===== config.mk =====
export PLATFORM = asap7
export DESIGN_NAME = spi_slave
export DESIGN_NICKNAME = d
export VERILOG_FILES = /design/src/rtl/spi_slave.sv
export SDC_FILE = /design/constraint.sdc
export NUM_CORES = 1
export LEC_CHECK = 0
export BUFFER_PORTS_ARGS = -buffer_cell BUFx2_ASAP7_75t_R
export CAP_MARGIN = 20
export CELL_PAD_IN_SITES_DETAIL_PLACEMENT = 0
export CELL_PAD_IN_SITES_GLOBAL_PLACEMENT = 2
export CORE_MARGIN = 1
export CORE_UTILIZATION = 40
export CORNER = WC
export DETAILED_ROUTE_END_ITERATION = 8
export GPL_TIMING_DRIVEN = 0
export PLACE_DENSITY = 0.84
export SLEW_MARGIN = 20
export SYNTH_ARGS = -nofsm -noshare
export SYNTH_HDL_FRONTEND = slang
export SYNTH_SLANG_ARGS = --single-unit

===== constraint.sdc =====
# times in ps, capacitances in fF
create_clock -name clk_div -period 425 [get_ports clk_div]
set_input_delay 63.75 -clock clk_div [delete_from_list [all_inputs] [get_ports clk_div]]
set_output_delay 63.75 -clock clk_div [all_outputs]
set_load 0.5 [all_outputs]

===== src/rtl/spi_slave.sv =====
// SPI slave: start bit, LSB-first payload, trailer bit; MISO replies with latched tx_data.
// Define SPI_SLAVE_PARITY_EN to make the trailer even parity instead of a stop bit.
module spi_slave #(
  parameter int package_size = 8
) (
  input  logic                    clk_div,
  input  logic                    rst,
  input  logic                    SS,
  input  logic                    MOSI,
  input  logic [package_size-1:0] tx_data,
  output logic                    MISO,
  output logic [package_size-1:0] rx_data,
  output logic                    rx_valid,
  output logic                    frame_err,
  output logic                    busy
);

  localparam int P  = package_size;
  localparam int CW = $clog2(P + 2);

  typedef enum logic [1:0] {
    IDLE,
    SHIFT,
    DONE
  } state_t;

  state_t        state, state_n;
  logic [CW-1:0] cnt, cnt_n;
  logic [P:0]    sr, sr_n;
  logic [P-1:0]  tx_q, tx_n;
  logic [P-1:0]  rxd_n;
  logic          miso_n, rxv_n, err_n;
  logic          last, trl_ok, good, start;

  assign last  = cnt == CW'(P + 1);
  assign start = (state == IDLE || state == DONE) && !SS;
  assign busy  = state != IDLE;

`ifdef SPI_SLAVE_PARITY_EN
  assign trl_ok = (^sr[P:1]) == MOSI;
`else
  assign trl_ok = MOSI;
`endif

  // sr[0] is the start bit once P+1 bits have been shifted in
  assign good = !sr[0] && trl_ok;

  always_comb begin
    state_n = state;
    cnt_n   = cnt;
    sr_n    = sr;
    tx_n    = tx_q;
    miso_n  = MISO;
    rxd_n   = rx_data;
    rxv_n   = 1'b0;
    err_n   = 1'b0;
    if (start) begin
      state_n = SHIFT;
      cnt_n   = CW'(1);
      sr_n    = {MOSI, sr[P:1]};
      tx_n    = tx_data;
      miso_n  = 1'b0;
    end else begin
      unique case (state)
        IDLE: begin
          cnt_n  = '0;
          miso_n = 1'b1;
        end
        SHIFT: begin
          if (SS) begin
            state_n = IDLE;
            cnt_n   = '0;
            miso_n  = 1'b1;
            err_n   = 1'b1;
          end else if (last) begin
            state_n = DONE;
            miso_n  = 1'b0;
            if (good) begin
              rxd_n = sr[P:1];
              rxv_n = 1'b1;
            end else begin
              err_n = 1'b1;
            end
          end else begin
            sr_n   = {MOSI, sr[P:1]};
            miso_n = tx_q[0];
            tx_n   = tx_q >> 1;
            cnt_n  = cnt + 1'b1;
          end
        end
        DONE: begin
          state_n = IDLE;
          cnt_n   = '0;
          miso_n  = 1'b1;
        end
        default: begin
          state_n = IDLE;
          cnt_n   = '0;
          miso_n  = 1'b1;
        end
      endcase
    end
  end

  always_ff @(posedge clk_div or posedge rst) begin
    if (rst) begin
      state     <= IDLE;
      cnt       <= '0;
      sr        <= '0;
      tx_q      <= '0;
      MISO      <= 1'b1;
      rx_data   <= '0;
      rx_valid  <= 1'b0;
      frame_err <= 1'b0;
    end else begin
      state     <= state_n;
      cnt       <= cnt_n;
      sr        <= sr_n;
      tx_q      <= tx_n;
      MISO      <= miso_n;
      rx_data   <= rxd_n;
      rx_valid  <= rxv_n;
      frame_err <= err_n;
    end
  end

endmodule


===== asap7_excerpts/config.mk =====
# Some lines of asap7/config.mk
# A value set with ?= is a default, which the design's own settings replace.
export DONT_USE_CELLS          = *x1p*_ASAP7* *xp*_ASAP7*
export DONT_USE_CELLS          += SDF* ICG*
export MIN_ROUTING_LAYER       ?= M2
export MIN_CLK_ROUTING_LAYER   ?= M4
export MAX_ROUTING_LAYER       ?= M7

===== asap7_excerpts/tech.lef =====
# Some lines of asap7/lef/asap7_tech_1x_201209.lef
LAYER M1
  TYPE ROUTING ;
  DIRECTION VERTICAL ;
  PITCH 0.036 ;
  WIDTH 0.018 ;
END M1
LAYER M2
  TYPE ROUTING ;
  DIRECTION HORIZONTAL ;
  WIDTH 0.018 ;
  PITCH 0.045 0.036 ;
END M2
LAYER M3
  TYPE ROUTING ;
  DIRECTION VERTICAL ;
  PITCH 0.036 ;
  WIDTH 0.018 ;
END M3
LAYER M4
  TYPE ROUTING ;
  DIRECTION HORIZONTAL ;
  PITCH 0.048 ;
  WIDTH 0.024 ;
END M4
LAYER M5
  TYPE ROUTING ;
  DIRECTION VERTICAL ;
  PITCH 0.048 ;
  WIDTH 0.024 ;
END M5
LAYER M6
  TYPE ROUTING ;
  DIRECTION HORIZONTAL ;
  PITCH 0.064 ;
  WIDTH 0.032 ;
END M6
LAYER M7
  TYPE ROUTING ;
  DIRECTION VERTICAL ;
  PITCH 0.064 ;
  WIDTH 0.032 ;
  TYPE ROUTING ;
  DIRECTION VERTICAL ;
END M7
# Some lines of asap7/lef/asap7sc7p5t_28_R_1x_220121a.lef
SITE asap7sc7p5t
  CLASS CORE ;
  SIZE 0.054 BY 0.270 ;
END asap7sc7p5t

===== asap7_excerpts/setRC.tcl =====
# Some lines of asap7/setRC.tcl
# Resistance in kohm and capacitance in fF, per um of wire. Final timing uses extracted values instead.
set_layer_rc -layer M2 -resistance 4.62311E-02 -capacitance 1.84542E-01
set_layer_rc -layer M3 -resistance 3.63251E-02 -capacitance 1.53955E-01
set_layer_rc -layer M4 -resistance 2.03083E-02 -capacitance 1.89434E-01
set_layer_rc -layer M5 -resistance 1.93005E-02 -capacitance 1.71593E-01
set_layer_rc -layer M6 -resistance 1.18619E-02 -capacitance 1.76146E-01
set_layer_rc -layer M7 -resistance 1.25311E-02 -capacitance 1.47030E-01
set_wire_rc -signal -resistance 3.23151E-02 -capacitance 1.73323E-01
set_wire_rc -clock -resistance 5.13971E-02 -capacitance 1.44549E-01

===== asap7_excerpts/cells.lib =====
/* Excerpt of the cell library that the flow read, with its values unchanged. It holds, for a
   selection of cell families, the type with the most total area after synthesis (run 1). Some cells
   of the worst setup path after layout (run 1) are included. Some of that path's arcs have their
   delay table, with only the index points near the path's slews and loads. Further tables are
   examples, with their first few index points only. Units and nominal conditions, the same in each
   file, are given once. Other cells, attributes and tables are omitted. */
/* asap7/lib/NLDM/asap7sc7p5t_AO_RVT_SS_nldm_211120.lib.gz */
library (asap7sc7p5t_AO_RVT_SS_nldm_211120) {
  delay_model : table_lookup;
  capacitive_load_unit (1,ff);
  leakage_power_unit : "1pW";
  time_unit : "1ps";
  voltage_unit : "1V";
  nom_temperature : 100;
  nom_voltage : 0.63;
  operating_conditions (PVT_0P63V_100C) {
    process : 1;
    temperature : 100;
    voltage : 0.63;
  }
  lu_table_template (delay_template_7x7_x1) {
    variable_1 : input_net_transition;
    variable_2 : total_output_net_capacitance;
  }
  cell (AO21x1_ASAP7_75t_R) {
    area : 0.08748;
    pin (Y) {
      direction : output;
      function : "(A1 * A2) + (B)";
      timing () {
        related_pin : "A1";
        timing_sense : positive_unate;
        timing_type : combinational;
        cell_rise (delay_template_7x7_x1) {
          index_1 ("10, 20, 40");
          index_2 ("0.72, 1.44, 2.88");
          values ( \
            "25.7857, 31.0087, 40.6244", \
            "28.2136, 33.4025, 43.0214", \
            "32.5675, 37.8214, 47.4855" \
          );
        }
      }
    }
    pin (A1) {
      direction : input;
      capacitance : 0.514506;
    }
    pin (A2) {
      direction : input;
      capacitance : 0.528252;
    }
    pin (B) {
      direction : input;
      capacitance : 0.529141;
    }
  }
  cell (AOI21x1_ASAP7_75t_R) {
    area : 0.11664;
    leakage_power () {
      value : 1808.77;
    }
    pin (Y) {
      direction : output;
      function : "(!A1 * !B) + (!A2 * !B)";
    }
    pin (A1) {
      direction : input;
      capacitance : 1.02945;
    }
    pin (A2) {
      direction : input;
      capacitance : 0.885352;
    }
    pin (B) {
      direction : input;
      capacitance : 1.06635;
    }
  }
}
/* asap7/lib/NLDM/asap7sc7p5t_INVBUF_RVT_SS_nldm_220122.lib.gz */
library (asap7sc7p5t_INVBUF_RVT_SS_nldm_211120) {
  lu_table_template (delay_template_7x7_x1) {
    variable_1 : input_net_transition;
    variable_2 : total_output_net_capacitance;
  }
  cell (BUFx3_ASAP7_75t_R) {
    area : 0.08748;
    pin (Y) {
      direction : output;
      function : "A";
      timing () {
        related_pin : "A";
        timing_sense : positive_unate;
        timing_type : combinational;
        cell_rise (delay_template_7x7_x1) {
          index_1 ("20, 40, 80");
          index_2 ("5.76, 11.52");
          values ( \
            "37.5719, 50.2205", \
            "44.2903, 56.9299", \
            "54.324, 67.0602" \
          );
        }
      }
    }
    pin (A) {
      direction : input;
      capacitance : 0.587707;
    }
  }
  cell (BUFx6f_ASAP7_75t_R) {
    area : 0.1458;
    pin (Y) {
      direction : output;
      function : "A";
      timing () {
        related_pin : "A";
        timing_sense : positive_unate;
        timing_type : combinational;
        cell_rise (delay_template_7x7_x1) {
          index_1 ("40, 80, 160");
          index_2 ("5.76, 11.52");
          values ( \
            "36.4116, 43.1712", \
            "45.89, 52.7456", \
            "59.2984, 66.3618" \
          );
        }
      }
    }
    pin (A) {
      direction : input;
      capacitance : 1.11924;
    }
  }
  cell (INVx1_ASAP7_75t_R) {
    area : 0.04374;
    leakage_power () {
      value : 707.158;
    }
    pin (Y) {
      direction : output;
      function : "!A";
    }
    pin (A) {
      direction : input;
      capacitance : 0.578766;
    }
  }
  cell (INVx2_ASAP7_75t_R) {
    area : 0.05832;
    pin (Y) {
      direction : output;
      function : "!A";
      timing () {
        related_pin : "A";
        timing_sense : negative_unate;
        timing_type : combinational;
        cell_rise (delay_template_7x7_x1) {
          index_1 ("40, 80");
          index_2 ("1.44, 2.88");
          values ( \
            "19.1038, 26.0429", \
            "25.2373, 34.8508" \
          );
        }
      }
    }
    pin (A) {
      direction : input;
      capacitance : 1.10936;
    }
  }
}
/* asap7/lib/NLDM/asap7sc7p5t_OA_RVT_SS_nldm_211120.lib.gz */
library (asap7sc7p5t_OA_RVT_SS_nldm_211120) {
  cell (OA211x2_ASAP7_75t_R) {
    area : 0.11664;
    leakage_power () {
      value : 2244.72;
    }
    pin (Y) {
      direction : output;
      function : "(A1 * B * C) + (A2 * B * C)";
    }
    pin (A1) {
      direction : input;
      capacitance : 0.452518;
    }
    pin (A2) {
      direction : input;
      capacitance : 0.481403;
    }
    pin (B) {
      direction : input;
      capacitance : 0.364942;
    }
    pin (C) {
      direction : input;
      capacitance : 0.375156;
    }
  }
}
/* asap7/lib/NLDM/asap7sc7p5t_SEQ_RVT_SS_nldm_220123.lib */
library (asap7sc7p5t_SEQ_RVT_SS_nldm_220123) {
  lu_table_template (delay_template_7x7) {
    variable_1 : input_net_transition;
    variable_2 : total_output_net_capacitance;
  }
  power_lut_template (passive_power_template_7x1) {
    variable_1 : input_transition_time;
  }
  cell (DFFASRHQNx1_ASAP7_75t_R) {
    area : 0.37908;
    leakage_power () {
      value : 4004.39;
    }
    pin (QN) {
      direction : output;
      function : "IQN";
      timing () {
        related_pin : "CLK";
        timing_sense : non_unate;
        timing_type : rising_edge;
        cell_fall (delay_template_7x7) {
          index_1 ("40, 80");
          index_2 ("1.44, 2.88, 5.76, 11.52");
          values ( \
            "102.134, 116.347, 136.878, 169.595", \
            "113.186, 127.4, 147.952, 180.674" \
          );
        }
      }
    }
    pin (CLK) {
      direction : input;
      capacitance : 0.433982;
      internal_power () {
        when : "(!D * !RESETN * !SETN * !QN)";
        rise_power (passive_power_template_7x1) {
          index_1 ("5, 10");
          values ( \
            "0.212268, 0.210696" \
          );
        }
      }
    }
    pin (D) {
      direction : input;
      capacitance : 0.527811;
    }
    pin (RESETN) {
      direction : input;
      capacitance : 0.704025;
    }
    pin (SETN) {
      direction : input;
      capacitance : 1.02641;
    }
    ff (IQN,IQNN) {
      clear : "!SETN";
      clocked_on : "CLK";
      next_state : "!D";
      preset : "!RESETN";
    }
  }
}
/* asap7/lib/NLDM/asap7sc7p5t_SIMPLE_RVT_SS_nldm_211120.lib.gz */
library (asap7sc7p5t_SIMPLE_RVT_SS_nldm_211120) {
  lu_table_template (delay_template_7x7_x1) {
    variable_1 : input_net_transition;
    variable_2 : total_output_net_capacitance;
  }
  cell (AND3x1_ASAP7_75t_R) {
    area : 0.08748;
    pin (Y) {
      direction : output;
      function : "(A * B * C)";
      timing () {
        related_pin : "C";
        timing_sense : positive_unate;
        timing_type : combinational;
        cell_rise (delay_template_7x7_x1) {
          index_1 ("10, 20, 40");
          index_2 ("0.72, 1.44");
          values ( \
            "35.3801, 41.2775", \
            "37.4584, 43.3285", \
            "41.2338, 47.1267" \
          );
        }
      }
    }
    pin (A) {
      direction : input;
      capacitance : 0.548668;
    }
    pin (B) {
      direction : input;
      capacitance : 0.511133;
    }
    pin (C) {
      direction : input;
      capacitance : 0.510343;
    }
  }
  cell (AND4x1_ASAP7_75t_R) {
    area : 0.10206;
    leakage_power () {
      value : 1383.4;
    }
    pin (Y) {
      direction : output;
      function : "(A * B * C * D)";
      timing () {
        related_pin : "C";
        timing_sense : positive_unate;
        timing_type : combinational;
        cell_rise (delay_template_7x7_x1) {
          index_1 ("20, 40");
          index_2 ("0.72, 1.44, 2.88");
          values ( \
            "45.9436, 52.4657, 63.4462", \
            "49.8562, 56.3401, 67.2773" \
          );
        }
      }
    }
    pin (A) {
      direction : input;
      capacitance : 0.553061;
    }
    pin (B) {
      direction : input;
      capacitance : 0.510941;
    }
    pin (C) {
      direction : input;
      capacitance : 0.507309;
    }
    pin (D) {
      direction : input;
      capacitance : 0.526481;
    }
  }
}

* The excerpt's cells in the synthesized netlist (run 1) *
instances and area
  library cell      number  area (um^2)
  DFFASRHQNx1       34      12.889
  OA211x2           17      1.983
  AOI21x1           16      1.866
  AND4x1            9       0.919
  INVx1             21      0.919
  BUFx6f            4       0.583
  AO21x1            6       0.525
  AND3x1            4       0.350
  BUFx3             2       0.175
  INVx2             2       0.117
  other types (12)  34      3.689
  all cells         149     24.013

* Worst setup path after layout (run 1), arc by arc *
Extracted parasitics: loads include the wires, and delays are computed at the effective capacitance, not at the whole load.

launch
  path type = reg2reg
  clock arrival at the launching flip-flop = 73.6 ps

arcs
  library cell  arc        transitions   wire delay to the input (ps)  slew at the input (ps)  load capacitance (fF)  arc delay (ps)  output arrival (ps)
  DFFASRHQNx1   CLK -> QN  rise -> fall  0.0                           45.2                    3.31                   120.8           194.4
  INVx2         A -> Y     fall -> rise  0.2                           65.0                    2.04                   26.5            221.1
  AND4x1        C -> Y     rise -> rise  0.1                           32.3                    0.87                   49.7            270.9
  BUFx3         A -> Y     rise -> rise  0.1                           25.3                    7.92                   43.4            314.3
  BUFx6f        A -> Y     rise -> rise  2.0                           45.9                    6.24                   38.1            354.4
  AO21x1        A1 -> Y    rise -> rise  0.2                           22.3                    0.76                   28.9            383.6
  AND3x1        C -> Y     rise -> rise  0.1                           17.9                    0.64                   36.3            419.9

at the end point
  arrival time = 420.0 ps
  data required time = 472.3 ps
  setup slack = 52.3 ps

==> results.md, run 1 <==
* Status: finished clean
* Synthesis warning total at 1
* RR Startpoint: cnt[0]
* Total Neg Setup Slack at 0 ps
* WL M3 at 229 um
* Critical path type: flip-flop to flip-flop
* Min-delay worst type: primary input to flip-flop
* Register bit total from synthesis at 34
* Cell variety after synth at 22
* Die H at 9.75 um
* Clock share of power at 21.3%
* CTS tree: built
* Worst VDD drop at about 1.4 mV
* Seq/Total Area, Yosys at 53.7%
* Nets at ~230
* Comb pwr share at between 20% and 30%
* CTS sink count at 34
* Tcrit/Tclk final at a little under 90%
* Worst reg2reg endpoint: frame_err
* Router iterations before antenna repair at 2
* Minimum clock period at 373 ps
* Syn Inst Count at about 150
* Routed wire length at 441 um
* Critical Path Start Type: flip-flop
* Initial core utilization at 41.1%
* Port Buffers at 23
* Via density at slightly below 6
* ANT nets after route at 0
* Total power at around 0.18 mW
* Post-CTS Setup Repair Bufs at 0
* Worst-path fanout max at 10
* Sequential share of power at a little over half
* Worst skew pair latency at 74 ps
* Final Hold Violating Endpoints at 0
* Core footprint at 58.4 um2
* Synthesis-to-finish area growth at 23.9%
* Adder-Cell Fraction of Synth Area at 0%
* Worst-path clk slew at 45 ps
* Compound-Gate Fraction of Synth Area at 23.7%
* DRT iter0 DRCs at 11
* Gr usage total at 6.07%
* Die area at 95.0 um2
* Vias at around 1600
* Worst Tran Pin Value at 81.0 ps
* GR Overflow Total at 0
* CP Launch Point: cnt[0]
* XOR/XNOR Fraction of Synth Area at 1.34%
* Final HPWL DP at 337 um
* Clock Path Buffers at 2
* WP data arrival at 420 ps
* Highest metal used: M5
* R2R cell count at 6
* Fraction of layout cells with a size suffix above 1 at 32.7%
* Syn_area_per_cell at 0.161 um2
* PwrDens at around 6000 nW/um2
* Leakage Power at 279 nW
* Switching share of power at 31.4%
* WL M4 at between 20 and 30 um
* Max cap viols at 0
* Wl on M2 at 170 um
* Number of remaining DRC errors at 0
* Simple logic cell fraction of the synthesized area at 12.7%
* Final setup fails at 0
* Root Driver: BUFx2
* Fmax at 2680 MHz
* Number of global-route vias before repair at about 1600
* CTS HTree Levels at 2
* I/O pin count at 24
* Slew headroom at 74.7%
* Die width at about 9.7 um
* Critical Path Sink Type: flip-flop
* Unrepaired setup endpoints after global routing: no
* Final Wtd Congestion at 0.526
* Clock skew at between 5 and 6 ps
* Sw power at between 0.05 and 0.06 mW
* Post-Syn Area at about 24 um2
* Largest net degree at the start of global routing at 18
* Setup crit end: frame_err
* Internal at approximately 0.12 mW
* DR WL/cell at approximately 1.6 um
* R2R setup slack at about 52 ps
* Critical path required time at approximately 470 ps
* TritonCTS buffer count at 5
* Antenna diodes at 0
* Largest family of logic cells by synthesized area: compound AO/OA/AOI/OAI gates
* Max-slew violation count at 0
* Fillers at 322
* Site Rows at 28
* First-pass GRT wire length at roughly 740 um
* Min Hold Slack at 12.7 ps
==> timing repair <==
| item | 4_1_cts | 5_1_grt |
|---|---|---|
| hold buffers | 1 | 0 |
| resized for setup | 0 | 0 |
| hold endpoints to repair | 5 | 0 |
==> state kept, by name (all words and copies together) (netlist names) <==
name       count
frame_err      1
sr             9
MISO           1
rx_data        8
tx_q           8
state          2
rx_valid       1
cnt            4
==> cell type report <==
class                   count  area [um2]  share of cell area, %
tie cells                  34        1.49                   5.00
inverters                  23        1.05                   3.53
plain buffers               9       0.977                   3.28
repair buffers             26        2.10                   7.06
multi-input cells          82        9.07                   30.5
well taps                  56        1.63                   5.49
flip-flops and latches     34        12.9                   43.3
clock buffers               6       0.539                   1.81
==> cells in the final DEF (no fill, tap or decap), drive strengths merged <==
cell type  netlist  routed
AND2             5       5
AND3             4       4
AND4             9       9
AO21             6       6
AOI21           16      16
AOI211           7       7
BUF              9      41
DFFASRHQN       34      34
INV             23      23
NAND2            3       3
NOR2             8       8
OA21             1       1
OA211           17      17
OR3              3       3
OR4              1       1
TIEHI            1      34
XNOR2            1       1
XOR2             1       1
==> synth_stat cells <==
| cell | number | area share [%] |
|---|---|---|
| DFFASRHQNx1 | 34 | 54 |
| OR3x2 | 1 | 0.43 |
| OA21x2 | 1 | 0.43 |
| OR4x1 | 1 | 0.43 |
| AND3x1 | 4 | 1.5 |
| AOI211x1 | 7 | 5.1 |
| BUFx3 | 2 | 0.73 |
| AOI21x1 | 16 | 7.8 |
| OR3x1 | 2 | 0.73 |
| AND2x2 | 5 | 1.8 |
| OA211x2 | 17 | 8.3 |
| XNOR2x2 | 1 | 0.67 |
| AND4x1 | 9 | 3.8 |
| XOR2x2 | 1 | 0.67 |
| TIEHIx1 | 1 | 0.18 |
| NOR2x1 | 8 | 2.9 |
| INVx2 | 2 | 0.49 |
| INVx1 | 21 | 3.8 |
| BUFx6f | 4 | 2.4 |
| BUFx2 | 3 | 0.91 |
| AO21x1 | 6 | 2.2 |
| NAND2x1 | 3 | 1.1 |
==> power groups by stage <==
stage / combinational (mW) / clock (mW) / sequential (mW)
final: 0.0445 / 0.0381 / 0.0967
after global placement: 0.0425 / 0 / 0.0985
after CTS: 0.0445 / 0.0387 / 0.0966
after global routing: 0.0470 / 0.0406 / 0.0977
after floorplan: 0.0371 / 0 / 0.0963
after detailed placement: 0.0442 / 0 / 0.0987
==> worst max-delay path, cell delays in order (launching register included) <==
cell and delay (ps):
DFFASRHQNx1 121, INVx2 26, AND4x1 50, BUFx3 43, BUFx6f 38, AO21x1 29, AND3x1 36
==> metrics by stage <==
step           utilization [%]  cells  worst slack, ps  cell area, um2
2_1_floorplan                -    182             86.0            25.5
3_3_place_gp              49.3    261             66.5            28.8
3_5_place_dp              49.9    263             61.2            29.1
4_1_cts                   50.9    270             54.4            29.7
5_1_grt                   50.9    270             41.3            29.7
6_report                  50.9    270             52.3            29.7
==> how the worst min path moves through the flow <==
stage | startpoint | endpoint | slack (ps) | cells past startpoint
finish | tx_data[5] | tx_q[5] | 13 | 3
global route | tx_data[6] | tx_q[6] | 8 | 3
CTS | tx_data[7] | tx_q[7] | 11 | 2
detailed placement | rst | cnt[3] | 79 | 2
global placement | rx_data[0] | rx_data[0] | 84 | 1
floorplan | tx_data[0] | tx_q[0] | 71 | 2
==> per-layer routing <==
layer,vias to the layer above,GRT usage (%)
M3,80,12.8
M2,892,12.8
M1,607,-
M7,-,0
M4,13,2.02
M5,0,1.80
M6,0,0
==> cell families after synthesis <==
family / count (synthesis)
AOI/OAI and AO/OA: 47
xor gates and xnor gates: 2
buffers and inverters: 32
DFF: 34
other: 1
and+or+nand+nor: 33
(Power assumes the default switching activity.)
==> run 2: changes to the inputs <==
--- a/config.mk
+++ b/config.mk
@@ -10,11 +10,12 @@
 export CELL_PAD_IN_SITES_DETAIL_PLACEMENT = 0
 export CELL_PAD_IN_SITES_GLOBAL_PLACEMENT = 2
 export CORE_MARGIN = 1
-export CORE_UTILIZATION = 40
+export CORE_UTILIZATION = 41
 export CORNER = WC
+export CTS_BUF_LIST = BUFx4_ASAP7_75t_R
 export DETAILED_ROUTE_END_ITERATION = 8
 export GPL_TIMING_DRIVEN = 0
-export PLACE_DENSITY = 0.84
+export PLACE_DENSITY = 0.85
 export SLEW_MARGIN = 20
 export SYNTH_ARGS = -nofsm -noshare
 export SYNTH_HDL_FRONTEND = slang
==> constraint.sdc (replaced) <==
# times in ps, capacitances in fF
create_clock -name clk_div -period 425 [get_ports clk_div]
set_input_delay 0 -clock clk_div [delete_from_list [all_inputs] [get_ports clk_div]]
set_output_delay 0 -clock clk_div [all_outputs]
set_load 0.5 [all_outputs]
==> results.md, run 2 (synthesized netlist as in run 1, its figures left out) <==
* I/O pin count at 24 (unchanged)
* First-pass GRT wire length at 739 um (-0.40%)
* Antenna diodes at 0 (unchanged)
* Core footprint at 57.6 um2 (-1.4%)
* Gr usage total at 6.42% (+0.35 points)
* Die width at 9.65 um (-0.97%)
* Area of the multi-input gates at 9.07 um2 (unchanged)
* Fmax at 2740 MHz (+2.2%)
* Critical path's slowest cell: DFFASRHQNx1
* Clock skew at 3.85 ps (-2.08 ps)
* Worst-path fanout max at 10 (unchanged)
* Number of gates resized after CTS at 0 (unchanged)
* Final Hold Violating Endpoints at 0 (unchanged)
* Clock share of power at 21.3% (about the same)
* Site Rows at 28 (unchanged)
* ANT nets after route at 0 (unchanged)
* Crit path buffers/inverters at 3 (unchanged)
* Die area at 93.2 um2 (-1.9%)
* Clock Path Buffers at 2 (unchanged)
* R2R setup slack at 60 ps (+8 ps)
* Critical Path Sink Type: flip-flop
* Area after DPL at 29.2 um2 (+0.20%)
* Switching share of power at 30.6% (-0.84 points)
* Register area at 12.9 um2 (unchanged)
* Max-slew violation count at 0 (unchanged)
* Routed wire length at 429 um (-2.7%)
* Port Buffers at 23 (unchanged)
* Final HPWL DP at 332 um (-1.3%)
* WP data arrival at 416 ps (-4 ps)
* Critical path type: flip-flop to flip-flop
* Total Neg Setup Slack at 0 ps (unchanged)
* Critical Path Start Type: flip-flop
* Minimum clock period at 365 ps (-8.01 ps)
* Router iterations before antenna repair at 2 (unchanged)
* Leakage Power at 301 nW (+8.0%)
* Fraction of layout cells with a size suffix above 1 at 38.7% (+6.0 points)
* Fillers at 318 (-1.2%)
* CP Launch Point: cnt[0]
* Setup crit end: frame_err
* Top delay family on crit path: flip-flops
* Synthesis-to-finish area growth at 30.6%
* PwrDens at 5830 nW/um2 (-3.3%)
* Comb pwr share at 25.6% (+0.8 points)
* Worst Tran Pin Value at 80.2 ps (-0.771 ps)
* Post-route cell area at 31.4 um2 (+5.4%)
* Final setup fails at 0 (unchanged)
* DRT iter0 DRCs at 42 (+31)
* Number of global-route vias before repair at 1647 (+4.8%)
* Critical path required time at 476 ps (+4 ps)
* Sequential share of power at 53.1% (-0.8 points)
* Reg with most FFs: sr
* Max cap viols at 0 (unchanged)
* Worst skew pair latency at 76 ps (+3 ps)
* Min-delay worst type: primary input to flip-flop
* Root Driver: BUFx4
* Slew headroom at 74.9% (+0.24 points)
* Worst VDD drop at 1.44 mV (+4.0%)
* Tcrit/Tclk final at 85.8% (-1.9 points)
* Internal at 0.127 mW (+3.2%)
* WP depth at 6 (unchanged)
* Largest register FFs at 9 (unchanged)
* CTS tree: built
* TritonCTS buffer count at 5 (unchanged)
* Worst reg2reg endpoint: frame_err
* Initial core utilization at 41.7% (+0.58 points)
* RR Startpoint: cnt[0]
* Worst-path clk slew at 30 ps (-16 ps)
* R2R cell count at 6 (unchanged)
* Place WS at 63.5 ps (+2.23 ps)
* Commonest non-fill, non-tap cell in the layout: BUFx2
* Most frequent cells in the layout: 48 x BUFx2, 34 x DFFASRHQNx1, 34 x TIEHIx1, 20 x INVx1, 17 x OA211x2
* Hold_sp: tx_data[5]
* Final Wtd Congestion at 0.534 (+1.4%)
* PnR worst setup slack at 60.3 ps (+8.01 ps)
* Via density at 5.70 (-3.4%)
* Number of remaining DRC errors at 0 (unchanged)
* CTS HTree Levels at 2 (unchanged)
* DR WL/cell at 1.47 um (-9.7%)
* Largest net degree at the start of global routing at 18 (unchanged)
* Die H at 9.65 um (-0.97%)
* Unrepaired setup endpoints after global routing: no
* Sw power at 0.0559 mW (-0.74%)
* Status: finished clean
* Nets at 248 (+9.3%)
* Vias at 1658 (+4.1%)
* Post-CTS Setup Repair Bufs at 0 (unchanged)
* CTS sink count at 34 (unchanged)
* Worst path cell trace: INVx2, AND4x1, BUFx3, BUFx6f, AO21x1, AND3x1
* Slowest Stage Delay on Critical Path at 116 ps (-5 ps)
* Biggest regs: sr x9, rx_data x8, tx_q x8
* GR Overflow Total at 0 (unchanged)
[run 2: cell types whose count changed in the layout (fill, tap and decap cells not counted), sizes merged]
cell / change
BUF: +20
INV: +1
[run 2: worst min-delay path, stage by stage]
cell and delay (ps):
BUFx2 23, BUFx2 26, BUFx2 27, NOR2x1 15, AOI211x1 13
[run 2: per-layer routing]
layer,share of wire (%),GRT usage [%],wire length [um]
M2,38,13.9,164
M7,0,0,0
M5,2.6,2.08,11
M4,7.5,2.72,32
M6,0,0,0
M3,51,12.7,220
[run 2: area by class of cell]
type | count | share of cell area [%]
Tie cell | 34 | 4.74
Clock inverter | 1 | 0.186
Sequential cell | 34 | 41.1
Multi-Input combinational cell | 82 | 28.9
Inverter | 23 | 3.35
Buffer | 9 | 3.11
Tap cell | 56 | 5.21
Clock buffer | 5 | 1.63
Timing Repair Buffer | 47 | 11.8
[run 2: timing repair]
item,in CTS,in global routing
hold buffers,22,0
endpoints found under the hold margin,45,0
setup endpoints to repair,0,0
[run 2: power by group through the flow]
stage	combinational, mW	clock (mW)	sequential [mW]
after global routing	0.0494	0.0421	0.0981
after detailed placement	0.0441	0	0.0987
after floorplan	0.0371	0	0.0963
final	0.0468	0.0390	0.0970
after global placement	0.0426	0	0.0984
after CTS	0.0469	0.0401	0.0970
[run 2: worst min-delay path by stage]
stage | to | slack, ps | depth (start not counted)
2_1_floorplan | tx_q[0] | 8 | 2
3_3_place_gp | tx_q[5] | 36 | 3
3_5_place_dp | MISO | 10 | 2
4_1_cts | tx_q[3] | 1 | 5
5_1_grt | tx_q[3] | 1 | 5
6_report | tx_q[5] | 2 | 5
[run 2: stage by stage]
stage / total power [mW] / instances / util, % / hold slack (ps)
after global placement: 0.141 / 261 / 50.0 / 36.1
after CTS: 0.184 / 291 / 54.5 / 1.15
after detailed placement: 0.143 / 263 / 50.7 / 9.91
final: 0.183 / 291 / 54.5 / 1.51
after global routing: 0.190 / 291 / 54.5 / 1.08
after floorplan: 0.133 / 182 / - / 7.55
==> run 3: changes to the inputs <==
--- a/config.mk
+++ b/config.mk
@@ -15,7 +15,8 @@
 export CTS_BUF_LIST = BUFx4_ASAP7_75t_R
 export DETAILED_ROUTE_END_ITERATION = 8
 export GPL_TIMING_DRIVEN = 0
-export PLACE_DENSITY = 0.85
+export PLACE_DENSITY = 0.79
+export RECOVER_POWER = 100
 export SLEW_MARGIN = 20
 export SYNTH_ARGS = -nofsm -noshare
 export SYNTH_HDL_FRONTEND = slang
==> results.md, run 3 (synthesized netlist as in run 1, its figures left out) <==
* Status: finished clean
* R2R setup slack at 41 ps (-19 ps)
* Antenna diodes at 0 (unchanged)
* Gr usage total at 6.50% (+0.078 points)
* First-pass GRT wire length at 739 um (unchanged)
* RR Startpoint: cnt[0]
* Vias at 1689 (+1.9%)
* Leakage Power at 289 nW (-3.8%)
* DRT iter0 DRCs at 20 (-52%)
* I/O pin count at 24 (unchanged)
* Worst Tran Pin Value at 116 ps (+35.9 ps)
* Die area at 93.2 um2 (unchanged)
* Placed insts at 263 (unchanged)
* Die width at 9.65 um (unchanged)
* Clock Path Buffers at 2 (unchanged)
* Global-route M2 utilization at 14.9% (+1.0 points)
* Worst-path clk slew at 31 ps (about the same)
* Slew headroom at 63.7% (-11 points)
* Most frequent cells in the layout: 55 x BUFx2, 34 x DFFASRHQNx1, 34 x TIEHIx1, 21 x INVx1, 17 x OA211x2
* Critical path type: flip-flop to flip-flop
* Max cap viols at 0 (unchanged)
* Die H at 9.65 um (unchanged)
* Unrepaired setup endpoints after global routing: no
* Fraction of layout cells with a size suffix above 1 at 38.7% (-0.068 points)
* Core footprint at 57.6 um2 (unchanged)
* Worst reg2reg endpoint: rx_data[1]
* ANT nets after route at 0 (unchanged)
* Tcrit/Tclk final at 90.3% (+4.5 points)
* Largest register FFs at 9 (unchanged)
* Port Buffers at 23 (unchanged)
* Hold path depth at 5 (unchanged)
* Site Rows at 28 (unchanged)
* GR Overflow Total at 0 (unchanged)
* Critical path required time at 495 ps (+19 ps)
* M3 GRT Util at 12.5% (-0.28 points)
* Critical Path Start Type: flip-flop
* Reg with most FFs: sr
* Fmax at 2610 MHz (-4.9%)
* Initial core utilization at 41.7% (unchanged)
* Final setup fails at 0 (unchanged)
* Final Hold Violating Endpoints at 0 (unchanged)
* Final Util at 54.1% (-0.41 points)
* Worst skew pair latency at 77 ps (about the same)
* Final HPWL DP at 332 um (about the same)
* Nets at 249 (+0.40%)
* CTS tree: built
* Root Driver: BUFx4
* WP data arrival at 454 ps (+38 ps)
* Biggest regs: sr x9, rx_data x8, tx_q x8
* M4 Use GR at 2.54% (-0.18 points)
* Synthesis-to-finish area growth at 29.6%
* DR WL/cell at 1.49 um (+0.83%)
* Min-delay worst type: primary input to flip-flop
* Via density at 5.74 (+0.83%)
* Worst VDD drop at 1.53 mV (+6.3%)
* Routed wire length at 437 um (+1.9%)
* CTS sink count at 34 (unchanged)
* Critical Path Sink Type: flip-flop
* Commonest non-fill, non-tap cell in the layout: BUFx2
* Worst-path fanout max at 10 (unchanged)
* TritonCTS buffer count at 5 (unchanged)
* Total power at 0.187 mW (+2.3%)
* Post-CTS Setup Repair Bufs at 0 (unchanged)
* PnR worst setup slack at 41.3 ps (-18.9 ps)
* Clock skew at 4.03 ps (+0.171 ps)
* Final non-filler cell total at 294 (+1.0%)
* Largest net degree at the start of global routing at 15 (-3)
* Number of remaining DRC errors at 0 (unchanged)
* Number of global-route vias before repair at 1613 (-2.1%)
* Max-slew violation count at 0 (unchanged)
* Router iterations before antenna repair at 2 (unchanged)
* Worst Hold Path EP: tx_q[4]
* Total Neg Setup Slack at 0 ps (unchanged)
* CTS HTree Levels at 2 (unchanged)
* Final Wtd Congestion at 0.526 (-1.4%)
* R2R cell count at 6 (unchanged)
* Place WS at 61.7 ps (-1.79 ps)
* Gr busiest metal: M2
* PwrDens at 6010 nW/um2 (+3.1%)
* Minimum clock period at 384 ps (+18.9 ps)
* Hold_sp: tx_data[4]
run 3: changes by cell type in the layout (fill, tap and decap cells not counted):
cell    before  now
BUFx4        5    6
OR3x1        2    3
BUFx6f       4    2
INVx1       20   21
BUFx2       48   55
OR3x2        1    0
BUFx10       2    0
BUFx3        2    0
run 3: area by class of cell:
class	instances	area (um2)
plain buffers	9	0.802
clock inverters	2	0.117
clock buffers	6	0.612
tie cells	34	1.49
fillers	338	26.4
multi-input cells	82	9.05
inverters	23	1.04
flip-flops and latches	34	12.9
repair buffers	48	3.50
well taps	56	1.63
run 3: worst max-delay path by stage:
stage               startpoint          to  slack (ps)  depth (start not counted)
floorplan               cnt[0]   frame_err          86                          6
global placement        cnt[0]   frame_err          67                          6
detailed placement      cnt[0]   frame_err          62                          6
CTS                     cnt[0]   frame_err          61                          6
global route            cnt[0]  rx_data[1]          29                          6
finish                  cnt[0]  rx_data[1]          41                          6
run 3: per-layer routing:
metal / vias to the layer above / wire [um] / part of all wire, %
M1: 653 / - / -
M2: 949 / 170 / 39
M3: 73 / 217 / 50
M4: 14 / 37 / 8.5
M5: 0 / 12 / 2.7
M6: 0 / 0 / 0
M7: - / 0 / 0
run 3: worst max-delay path, cell delays in order, from the launching register on:
cell,delay (ps)
DFFASRHQNx1,115
INVx2,27
AND4x1,50
BUFx2,52
BUFx2,58
AND4x1,57
AOI21x1,17
run 3: power by group:
group | switching, mW | internal (mW)
Combinational | 0.0221 | 0.0235
Sequential | 0.0120 | 0.0849
Clock | 0.0235 | 0.0208
run 3: through the flow:
step | instance area, um2 | hold WS, ps
floorplan | 25.5 | 7.55
global placement | 28.8 | 36.2
detailed placement | 29.1 | 21.2
CTS | 31.5 | 0.736
global route | 31.1 | 0.658
finish | 31.1 | 1.94
run 3: repair_timing:
item / 4_1_cts / 5_1_grt
hold endpoints to repair: 31 / 0
gates resized for setup: 0 / 0
hold buffers: 23 / 0
